[src/rtl/hazard_ctrl.sv]
// hazard_ctrl: stall/bubble and D-stage forwarding control for the 5-stage MIPS pipeline,
// using a shadow {wa, tnew} scoreboard for E/M/W and a mult/div busy counter.
module hazard_ctrl #(
   parameter int MULT_CYC = 5,
   parameter int DIV_CYC  = 10
) (
   input  logic       clk,
   input  logic       reset,
   input  logic [4:0] rs_D,
   input  logic [4:0] rt_D,
   input  logic [1:0] Tuse_rs,
   input  logic [1:0] Tuse_rt,
   input  logic [4:0] RFWA_D,
   input  logic [1:0] Tnew_D,
   input  logic       md_start_D,
   input  logic       md_is_div_D,
   input  logic       md_use_D,
   output logic       Stall,
   output logic       Clr_RegDE,
   output logic [1:0] FwdRS_D,
   output logic [1:0] FwdRT_D,
   output logic       md_busy
);
   logic [4:0] e_wa, m_wa, w_wa;
   logic [1:0] e_tn, m_tn;
   logic [3:0] md_cnt;
   logic       stall_rs, stall_rt;

   function automatic logic [1:0] sat_dec(input logic [1:0] x);
      return x == 2'd0 ? 2'd0 : x - 2'd1;
   endfunction

   // W never stalls: its result is already in hand.
   function automatic logic data_stall(input logic [4:0] r, input logic [1:0] tuse,
                                       input logic [4:0] ew, input logic [1:0] et,
                                       input logic [4:0] mw, input logic [1:0] mt);
      return tuse != 2'd3 && r != 5'd0 && ((ew == r && et > tuse) || (mw == r && mt > tuse));
   endfunction

   // A pending E result masks older stages; the stall covers that cycle.
   function automatic logic [1:0] fwd_sel(input logic [4:0] r,
                                          input logic [4:0] ew, input logic [1:0] et,
                                          input logic [4:0] mw, input logic [1:0] mt,
                                          input logic [4:0] ww);
      return r == 5'd0 ? 2'd0 :
             ew == r ? (et == 2'd0 ? 2'd1 : 2'd0) :
             (mw == r && mt == 2'd0) ? 2'd2 :
             ww == r ? 2'd3 : 2'd0;
   endfunction

   assign stall_rs  = data_stall(rs_D, Tuse_rs, e_wa, e_tn, m_wa, m_tn);
   assign stall_rt  = data_stall(rt_D, Tuse_rt, e_wa, e_tn, m_wa, m_tn);
   assign md_busy   = md_cnt != 4'd0;
   assign Stall     = stall_rs | stall_rt | (md_use_D & md_busy);
   assign Clr_RegDE = Stall;
   assign FwdRS_D   = fwd_sel(rs_D, e_wa, e_tn, m_wa, m_tn, w_wa);
   assign FwdRT_D   = fwd_sel(rt_D, e_wa, e_tn, m_wa, m_tn, w_wa);

   always_ff @(posedge clk or posedge reset) begin
      if (reset) begin
         e_wa   <= '0;
         e_tn   <= '0;
         m_wa   <= '0;
         m_tn   <= '0;
         w_wa   <= '0;
         md_cnt <= '0;
      end else begin
         e_wa   <= Stall ? 5'd0 : RFWA_D;
         e_tn   <= Stall ? 2'd0 : Tnew_D;
         m_wa   <= e_wa;
         m_tn   <= sat_dec(e_tn);
         w_wa   <= m_wa;
         md_cnt <= (md_start_D && !Stall) ? (md_is_div_D ? 4'(DIV_CYC) : 4'(MULT_CYC)) :
                   md_busy ? md_cnt - 4'd1 : 4'd0;
      end
   end
endmodule

[config.mk]
export PLATFORM = asap7
export DESIGN_NAME = hazard_ctrl
export DESIGN_NICKNAME = d
export VERILOG_FILES = /design/src/rtl/hazard_ctrl.sv
export SDC_FILE = /design/constraint.sdc
export NUM_CORES = 1
export LEC_CHECK = 0
export ABC_AREA = 1
export BUFFER_PORTS_ARGS = -buffer_cell BUFx2_ASAP7_75t_R
export CAP_MARGIN = 20
export CORE_MARGIN = 1.2
export CORE_UTILIZATION = 40
export CORNER = WC
export CTS_CLUSTER_SIZE = 8
export DETAILED_ROUTE_END_ITERATION = 6
export PLACE_DENSITY = 0.69
export RECOVER_POWER = 50
export SKIP_LAST_GASP = 1
export SLEW_MARGIN = 20
export SYNTH_ARGS = -nofsm -noshare
export SYNTH_HDL_FRONTEND = slang
export SYNTH_SLANG_ARGS = --single-unit
[constraint.sdc]
# times in ps, capacitances in fF
create_clock -name clk -period 740 [get_ports clk]
set_input_delay 111 -clock clk [delete_from_list [all_inputs] [get_ports clk]]
set_output_delay 111 -clock clk [all_outputs]
set_load 2 [all_outputs]
* Yosys cells after proc, flatten, opt, wreduce, memory -nomap -nowiden *
Cells that the tools add are included.

storage, ports and cells
  flip-flop bits (word level) = 23
  bits in latches = 0
  RAM bits = 0
  bits in read-only memories = 0
  output and inout port bits = 7
  word-level logic and storage cells = 59
  memories = 0

operators by class
  $add $sub $neg = 2
  multipliers = 0
  div/mod/pow operators = 0
  $lt $le $gt $ge = 4
  equal/unequal tests = 8
  shift-type cells = 0
  multiplexer cells = 15
  bitwise operators = 3
  reductions and logical operators = 21

operator list
  kind                                               count
  equality test 5 bit                                6
  two-way mux 2 bit                                  10
  two-way mux 4 bit                                  3
  logical AND 1 bit                                  11
  zero test 5 bit                                    2
  nonzero test 5 bit                                 2
  > comparator 2 bit                                 4
  two-way mux 5 bit                                  1
  zero test 2 bit                                    2
  inequality test 2 bit (second input constant)      2
  nonzero test 4 bit                                 1
  subtractor 4 x 1 -> 4 bit (second input constant)  1
  logical OR 1 bit                                   2
  OR 1 bit                                           2
  subtractor 2 x 1 -> 2 bit (second input constant)  1
  AND 1 bit                                          1
  zero test 1 bit                                    1
  two-way mux 1 bit                                  1

* Logic depth before layout (Yosys ltp) *
Gate-level depths: netlist (run 1).

  word-level depth = 9
  gate-level depth with buffers = 8
  gate-level depth less buffers = 8

* Worst setup path after synthesis (run 1) *
No wires, ideal clock.

  kind = reg-to-output
  start = register e_wa[2]
  end = output Stall
  data arrival time = 360.2 ps
  data required time = 629.0 ps
  slack = 268.8 ps
  stages on the path, launching flop included = 7
  path through = DFFASRHQNx1 -> XOR2x2 -> NAND3x2 -> NOR3x1 -> OAI21x1 -> NAND3x2 -> BUFx2

between the ends
  longest elaborated chain between the ends = 6
  elaborated cells between the ends (all ways) = 10

ends and longest elaborated chain
  what                       RTL line  RTL
  start: declaration         24        logic [4:0] e_wa, m_wa, w_wa;
  start signal: assignment   68        e_wa <= Stall ? 5'd0 : RFWA_D;
  equality test 5 bit        37        return tuse != 2'd3 && r != 5'd0 && ((ew == r && et > tuse) || (mw == r && mt > tuse));
  logical AND 1 bit          37
  logical OR 1 bit           37
  logical AND 1 bit          37
  OR 1 bit (*) (2 in a row)  54        assign Stall = stall_rs | stall_rt | (md_use_D & md_busy);
  end: declaration           18        output logic Stall,

Mark *: on every way between the ends. The rest lies on a longest branch, timed or not.

* Final worst setup path (run 1) *
  start = register e_tn[0]
  end = output Clr_RegDE

between the ends
  longest elaborated chain between the ends = 6
  elaborated cells between the ends (all ways) = 10

ends and longest elaborated chain
  what                       RTL line  RTL
  start: declaration         25        logic [1:0] e_tn, m_tn;
  start signal: assignment   69        e_tn <= Stall ? 2'd0 : Tnew_D;
  > comparator 2 bit         37
  logical AND 1 bit          37
  logical OR 1 bit           37
  logical AND 1 bit          37
  OR 1 bit (*) (2 in a row)  54
  end: declaration           19        output logic Clr_RegDE,

Marked as above.

==> qor.yml, run 1 <==
place:
  dpl_cell_area_um2: 28.1
  dpl_worst_slack_ps: 217
  hpwl_um: 343
  gp_congestion: 0.544
  port_buffers: 32
global_routing:
  grt_max_degree: 24
  grt_usage_pct: 5.27
  gr-usage-m2_pct: 11.5
  grt_pass1_wl_um: 678
  grtUsagem3_pct: 10.5
  busiest_layer: "M2"
  grt_pass1_vias: 1496
  grt_overflow_total: 0
  grt_util_m4_pct: 2.15
synthesis:
  synth_xor_area_share_pct: 19.9
  synth.area.top_cells: "DFFASRHQNx1, XOR2x2, OAI21x1"
  synth-seq-cells: 23
  synth_comb_area_leader: "simple AND/OR/NAND/NOR gates"
  synth_top_area_share_pct: 37.2
  ys_types: 28
  yosysTopAreaCell: "DFFASRHQNx1"
  synth_compound_gate_area_share_pct: 8.66
  yosys.area_share.simple_pct: 26.5
  synth-warning-count: 1
  yosysSeqAreaShare_pct: 37.2
  netlist_area_um2: 23.4
  syn_inst: 159
  synthAdderAreaFrac_pct: 1.68
  synth.avg_cell_area_um2: 0.147
sta:
  fin_crit_ps: 587
  report.final.slew_viol_count: 0
  rsz0062_at_grt: "false"
  hold_ws_ps: 43.8
  finalHoldViolCount: 0
  layout_setup_ws_ps: 153
  skew_ps: 7.17
  setup_viol: 0
  relSlewSlack_pct: 51.3
  post-route-period-util_pct: 79.3
  tightestPinTransition_ps: 156
  setup_tns_ps: 0
  fmax_mhz: 1700
clocking:
  numCtsBuffers: 3
  clockBufferDepth: 2
  cts_setup_buffers: 0
  clock_latency_ps: 72
  clock_sinks: 23
  cts_tree: "built"
  htree_levels: 1
  cts_hold_buf: 0
  cts_root_buffer: "BUFx2"
  clk_pin_slew_ps: 62
  cts_resized: 0
worst_hold_path:
  hp-start: "md_is_div_D"
  min_to: "md_cnt[2]"
  hold_path.class: "in2reg"
  min_path_cells: 2
setup_path:
  start_kind: "register"
  critical_path_arrival_ps: 476
  r2r_slack_ps: 310
  cp-end-kind: "output pin"
  cp.required_ps: 629
  r2r_start: "e_tn[1]"
  path_class: "reg2out"
  reg2reg_to: "md_cnt[0]"
  cp_max_fo: 9
  reg2regPathDepth: 7
floorplanning:
  die_area_um2: 101
  num_rows: 27
  start_util_pct: 42.5
  die_y_um: 10.1
  core-area_um2: 55.1
  pin_count: 33
  die_w_um: 10.1
detailed_routing:
  num_vias: 1455
  drt_iter0_markers: 19
  ant_nets: 0
  drc_errors: 0
  vias_per_cell: 5.41
  first_pass_iters: 2
  wl_um: 397
  wire_per_inst_um: 1.48
power:
  power_leakage_nw: 246
  ir_drop_uv: 922
  p_per_area_nw_per_um2: 3920
finish:
  finish.net_count: 242
  num_antenna_cells: 0
  syn_to_final_growth_pct: 21.9
  final_cell_area_um2: 28.5
  fillers: 322
  drive_gt1_share_pct: 38.6
status:
  status: "finished, final reports clean"
job:
  drv_cap: 0
==> layer usage <==
layer  share of wire (%)  wire length, um  up-vias
M7                     0                0        -
M6                     0                0        0
M5                   3.5               14        0
M4                   8.3               33       12
M3                    46              184       66
M2                    42              165      789
M1                     -                -      588
==> registers in the layout, indices dropped and copies added (netlist names) <==
signal,flops
e_tn,2
m_tn,2
e_wa,5
w_wa,5
md_cnt,4
m_wa,5
==> report_power, final <==
part / internal (W) / leakage [nW] / switching, W
Clock: 0.00000772 / 7.07 / 0.00000869
Sequential: 0.0000334 / 50.9 / 0.00000760
Combinational: 0.0000285 / 188 / 0.0000257
==> worst max-delay path by stage <==
stage	from	end	slack (ps)	depth (start not counted)
2_1_floorplan	e_wa[2]	Stall	269	6
6_report	e_tn[0]	Clr_RegDE	153	7
3_3_place_gp	rt_D[2]	Clr_RegDE	220	7
4_1_cts	e_tn[0]	Clr_RegDE	151	7
5_1_grt	e_tn[0]	Clr_RegDE	129	7
3_5_place_dp	rt_D[2]	Clr_RegDE	217	7
==> critical path, cell delays in order, from the launching register on <==
cell	delay [ps]
DFFASRHQNx1	131
INVx2	28
NAND2x1	23
MAJx2	38
NOR3x1	22
OAI21x1	69
NAND3x2	43
BUFx2	47
==> synth_stat cells <==
| library cell | number |
|---|---|
| NAND2x2 | 1 |
| OA211x2 | 1 |
| AND3x1 | 11 |
| INVx1 | 25 |
| OR5x2 | 1 |
| INVx2 | 1 |
| AOI211x1 | 2 |
| OA21x2 | 1 |
| NAND3x1 | 4 |
| OR3x1 | 1 |
| TIEHIx1 | 1 |
| XOR2x2 | 24 |
| NAND3x2 | 2 |
| XNOR2x2 | 5 |
| AO21x1 | 2 |
| NAND2x1 | 12 |
| BUFx2 | 2 |
| DFFASRHQNx1 | 23 |
| OAI21x1 | 10 |
| AND2x4 | 1 |
| AND2x2 | 6 |
| BUFx3 | 1 |
| AOI21x1 | 1 |
| OR5x1 | 1 |
| OR4x1 | 2 |
| MAJx2 | 3 |
| NOR2x1 | 11 |
| NOR3x1 | 4 |
==> cell families after synthesis <==
logic type,after synthesis
other,1
buffers and inverters,29
AND/OR/NAND/NOR,57
AO/OA/AOI/OAI,17
adder cells (fa/ha/maj),3
XOR/XNOR,29
flip-flops,23
==> stage by stage <==
step | instances | total power [W] | utilization, %
floorplan | 181 | 0.0000880 | -
detailed placement | 265 | 0.0000966 | 51.0
finish | 269 | 0.000112 | 51.8
CTS | 269 | 0.000113 | 51.8
global route | 269 | 0.000117 | 51.8
global placement | 265 | 0.0000962 | 51.0
==> area by class of cell <==
type	count	area (um^2)	area share [%]
Inverter	26	1.15	4.03
Sequential cell	23	8.72	30.5
Clock buffer	4	0.423	1.48
Timing Repair Buffer	33	2.41	8.43
Tie cell	23	1.01	3.52
Multi-Input combinational cell	106	13.3	46.5
Tap cell	54	1.57	5.52
==> layout by cell type (no fill, tap or decap), drive strengths merged <==
master	count
BUF	37
INV	26
XOR2	24
DFFASRHQN	23
TIEHI	23
NAND2	13
AND3	11
NOR2	11
OAI21	10
AND2	7
NAND3	6
XNOR2	5
NOR3	4
MAJ	3
OR4	2
AO21	2
AOI211	2
OR5	2
OA211	1
OR3	1
AOI21	1
OA21	1
No activity file was read; power rests on OpenSTA's default activity.
==> run 2: changes to the inputs <==
==> constraint.sdc (replaced) <==
# times in ps, capacitances in fF
create_clock -name clk -period 593 [get_ports clk]
set_input_delay 88.95 -clock clk [delete_from_list [all_inputs] [get_ports clk]]
set_output_delay 88.95 -clock clk [all_outputs]
set_load 2 [all_outputs]
==> run 2 against run 1 <==
  * Non-clock buffer count unchanged
  * Register-to-register slack worse by 140 ps
  * Global-route usage down 0.15 points
  * Die area unchanged
  * Combinational power up 24%
  * First-iteration DRC count up 47%
  * Clock power down 7%
  * Final cell count unchanged
  * Hold slack worse by 20 ps
  * Total power up 20%
  * Critical path type unchanged
  * Highest routed layer unchanged
==> qor.yml, run 2 (synthesized netlist as in run 1, its figures left out) <==
floorplanning:
  die_y_um: 10.1
  core-area_um2: 55.1
  start_util_pct: 42.5
  die_area_um2: 101
  pin_count: 33
  die_w_um: 10.1
  num_rows: 27
detailed_routing:
  drt_iter0_markers: 28
  wire_per_inst_um: 1.45
  first_pass_iters: 2
  wl_um: 390
  drc_errors: 0
  num_vias: 1467
  ant_nets: 0
  vias_per_cell: 5.45
status:
  status: "finished, final reports clean"
setup_path:
  path_buf_inv: 2
  cp.required_ps: 504
  critical_path.max_stage_delay_ps: 127
  start_kind: "register"
  cp_max_fo: 9
  critical_path_arrival_ps: 471
  path_delay_family: "flip-flops"
  slowest_stage: "DFFASRHQNx1"
  crit_chain: "INVx2 -> NAND2x1 -> MAJx2 -> NOR3x1 -> OAI21x1 -> NAND3x2 -> BUFx2"
  cp-end-kind: "output pin"
  path_class: "reg2out"
power:
  power_leakage_nw: 242
  p_per_area_nw_per_um2: 4720
  ir_drop_uv: 1290
place:
  gp_congestion: 0.545
  hpwl_um: 342
  dp_cells: 265
  port_buffers: 32
  dpl_worst_slack_ps: 114
finish:
  num_antenna_cells: 0
  drive_gt1_share_pct: 38.6
  layout_common_cells: "BUFx2, INVx1, XOR2x2"
  reg.largest.list: "e_wa x5, m_wa x5, w_wa x5"
  layout_commonest_cell: "BUFx2"
  syn_to_final_growth_pct: 21.4
  finish.net_count: 242
  layout.cells.non_filler: 269
clocking:
  clk_pin_slew_ps: 57
  cts_resized: 0
  clock_latency_ps: 70
  clockBufferDepth: 2
  cts_tree: "built"
  htree_levels: 1
  numCtsBuffers: 3
  cts_root_buffer: "BUFx2"
  cts_setup_buffers: 0
  clock_sinks: 23
  cts_hold_buf: 0
sta:
  post-route-period-util_pct: 94.4
  finalHoldViolCount: 0
  setup_viol: 0
  tightestPinTransition_ps: 147
  fin_crit_ps: 560
  hold_ws_ps: 23.8
  relSlewSlack_pct: 54.1
  rsz0062_at_grt: "false"
  skew_ps: 7.69
  report.final.slew_viol_count: 0
  setup_tns_ps: 0
  fmax_mhz: 1790
  layout_setup_ws_ps: 33.3
global_routing:
  grt_max_degree: 14
  grt_usage_pct: 5.13
  gr-usage-m2_pct: 11.1
  busiest_layer: "M2"
  grt_util_m4_pct: 2.07
  grt_overflow_total: 0
  grt_pass1_wl_um: 650
  grt_pass1_vias: 1454
  grtUsagem3_pct: 9.98
worst_hold_path:
  hold_path.class: "in2reg"
job:
  drv_cap: 0
==> run 2: cell types whose count changed in the layout (fill, tap and decap cells not counted) <==
cell,change
BUFx2,+1
BUFx10,-1
==> run 2: per-stage QoR <==
| step | total power, W | utilization (%) | area (um^2) |
|---|---|---|---|
| after floorplan | 0.000110 | - | 24.4 |
| after CTS | 0.000136 | 51.6 | 28.4 |
| after global placement | 0.000120 | 51.0 | 28.1 |
| after detailed placement | 0.000121 | 51.0 | 28.1 |
| after global routing | 0.000141 | 51.6 | 28.4 |
| final | 0.000134 | 51.6 | 28.4 |
==> run 2: power breakdown <==
group	internal, W	switching, W	total (W)
Clock	0.00000536	0.00000997	0.0000153
Combinational	0.0000355	0.0000320	0.0000677
Sequential	0.0000416	0.00000944	0.0000511
Total	0.0000825	0.0000514	0.000134
==> run 2: cell type report <==
type,count,area (um^2)
tap,54,1.57
clock buffer,4,0.292
timing repair buffer,33,2.41
multi-input combinational,106,13.3
inverter,26,1.15
fill,328,26.7
sequential,23,8.72
tie,23,1.01
==> run 2: path summary, 6_finish.rpt <==
| check | startpoint | depth (start not counted) | to | slack [ps] |
|---|---|---|---|---|
| max | e_tn[0] | 7 | Clr_RegDE | 33 |
| min | md_is_div_D | 2 | md_cnt[0] | 24 |
| max reg2reg | e_tn[1] | 7 | md_cnt[2] | 170 |
| min reg2reg | m_wa[3] | 1 | w_wa[3] | 82 |
| max in group asynchronous | reset | 3 | m_tn[0] | 420 |
| min in group asynchronous | reset | 2 | md_cnt[0] | 42 |
==> run 2: routing by layer <==
metal	routed length (um)	part of all wire, %	vias to the layer above
M1	-	-	588
M2	157	40	799
M3	181	46	65
M4	35	9.0	15
M5	15	3.8	0
M6	0	0	0
M7	0	0	-
==> run 3: changes to the inputs <==
==> constraint.sdc (replaced) <==
# times in ps, capacitances in fF
create_clock -name clk -period 650 [get_ports clk]
set_input_delay 97.5 -clock clk [delete_from_list [all_inputs] [get_ports clk]]
set_output_delay 97.5 -clock clk [all_outputs]
set_load 2 [all_outputs]
==> run 3 against run 2 <==
  * Total power is 5.1% lower
  * Flip-flop and latch count stayed put
  * Die area unchanged
  * Via count rose by 0.48%
  * First-iteration DRC count rose by 18%
  * Clock-buffer cell count unchanged
  * Critical path type unchanged
==> qor.yml, run 3 (synthesized netlist as in run 1, its figures left out) <==
finish:
  layout_common_cells: "BUFx2, INVx1, XOR2x2"
  regArea_um2: 8.72
  num_antenna_cells: 0
  utilization_pct: 51.8
  reg.largest.list: "e_wa x5, m_wa x5, w_wa x5"
  final_cell_area_um2: 28.5
  finish.net_count: 242
  multi_input_area_um2: 13.3
  layout_commonest_cell: "BUFx2"
  syn_to_final_growth_pct: 21.9
  fillers: 315
  drive_gt1_share_pct: 38.6
detailed_routing:
  drt_iter0_markers: 33
  num_vias: 1474
  vias_per_cell: 5.48
  wire_per_inst_um: 1.48
  ant_nets: 0
  first_pass_iters: 3
  drc_errors: 0
  wl_um: 398
global_routing:
  grt_overflow_total: 0
  grt_pass1_wl_um: 676
  grt_usage_pct: 5.31
  grt_pass1_vias: 1497
  grt_max_degree: 24
floorplanning:
  core-area_um2: 55.1
  num_rows: 27
  start_util_pct: 42.5
  die_y_um: 10.1
  die_w_um: 10.1
  die_area_um2: 101
  pin_count: 33
place:
  gp_congestion: 0.543
  dpl_cell_area_um2: 28.1
  dpl_worst_slack_ps: 153
  port_buffers: 32
  hpwl_um: 344
setup_path:
  start_kind: "register"
  critical_path_arrival_ps: 476
  reg2regPathDepth: 7
  cp_max_fo: 9
  path_class: "reg2out"
  cp-end-kind: "output pin"
  cp.required_ps: 553
clocking:
  cts_root_buffer: "BUFx2"
  htree_levels: 1
  clock_latency_ps: 72
  cts_setup_buffers: 0
  clock_sinks: 23
  cts_resized: 0
  clockBufferDepth: 2
  numCtsBuffers: 3
  cts_tree: "built"
  cts_hold_buf: 0
  clk_pin_slew_ps: 61
sta:
  fin_crit_ps: 573
  skew_ps: 6.61
  fmax_mhz: 1740
  finalHoldViolCount: 0
  tightestPinTransition_ps: 156
  relSlewSlack_pct: 51.2
  rsz0062_at_grt: "false"
  layout_setup_ws_ps: 76.5
  report.final.slew_viol_count: 0
  setup_tns_ps: 0
  post-route-period-util_pct: 88.2
  setup_viol: 0
power:
  power_leakage_nw: 246
  p_per_area_nw_per_um2: 4460
  p_total_w: 0.000127
  ir_drop_uv: 1060
job:
  drv_cap: 0
status:
  status: "finished, final reports clean"
worst_hold_path:
  min_path_cells: 2
  hold_path.class: "in2reg"
-- run 3: cell types whose count changed in the layout (fill, tap and decap cells not counted) --
cell / before / now
BUFx10: 0 / 1
BUFx2: 37 / 36
-- run 3: worst paths after layout --
check	start	to	slack [ps]
setup reg to reg	e_tn[1]	md_cnt[0]	223
hold / removal	md_is_div_D	md_cnt[2]	29
hold reg to reg	e_wa[2]	m_wa[2]	83
max in group asynchronous	reset	w_wa[0]	532
min in group asynchronous	reset	md_cnt[0]	73
setup / recovery	e_tn[0]	Clr_RegDE	77
-- run 3: critical path, stage by stage (launching register included) --
cell	delay, ps
DFFASRHQNx1	130
INVx2	28
NAND2x1	23
MAJx2	37
NOR3x1	22
OAI21x1	69
NAND3x2	44
BUFx2	47
-- run 3: area by class of cell --
cell class	count	share of cell area (%)
Sequential cell	23	30.5
Timing Repair Buffer	33	8.43
Inverter	26	4.03
Tie cell	23	3.52
Multi-Input combinational cell	106	46.5
Clock buffer	4	1.48
Tap cell	54	5.52
-- run 3: routing by layer --
metal / vias to the layer above / routed length [um] / track usage, %
M2: 817 / 169 / 11.6
M3: 57 / 185 / 10.4
M5: 0 / 14 / 1.81
M7: - / 0 / 0
M1: 588 / - / -
M6: 0 / 0 / 0
M4: 12 / 28 / 2.03
-- run 3: power by group --
part / internal [W] / total, W / leakage, nW / switching (W)
combinational: 0.0000324 / 0.0000619 / 188 / 0.0000293
sequential: 0.0000380 / 0.0000467 / 50.9 / 0.00000864
clock: 0.00000880 / 0.0000187 / 7.07 / 0.00000991
total: 0.0000792 / 0.000127 / 246 / 0.0000478
-- run 3: through the flow --
stage               hold slack, ps  cells
floorplan                     86.0    181
global placement              87.8    265
detailed placement            90.0    265
CTS                           29.0    269
global route                  24.7    269
finish                        29.4    269
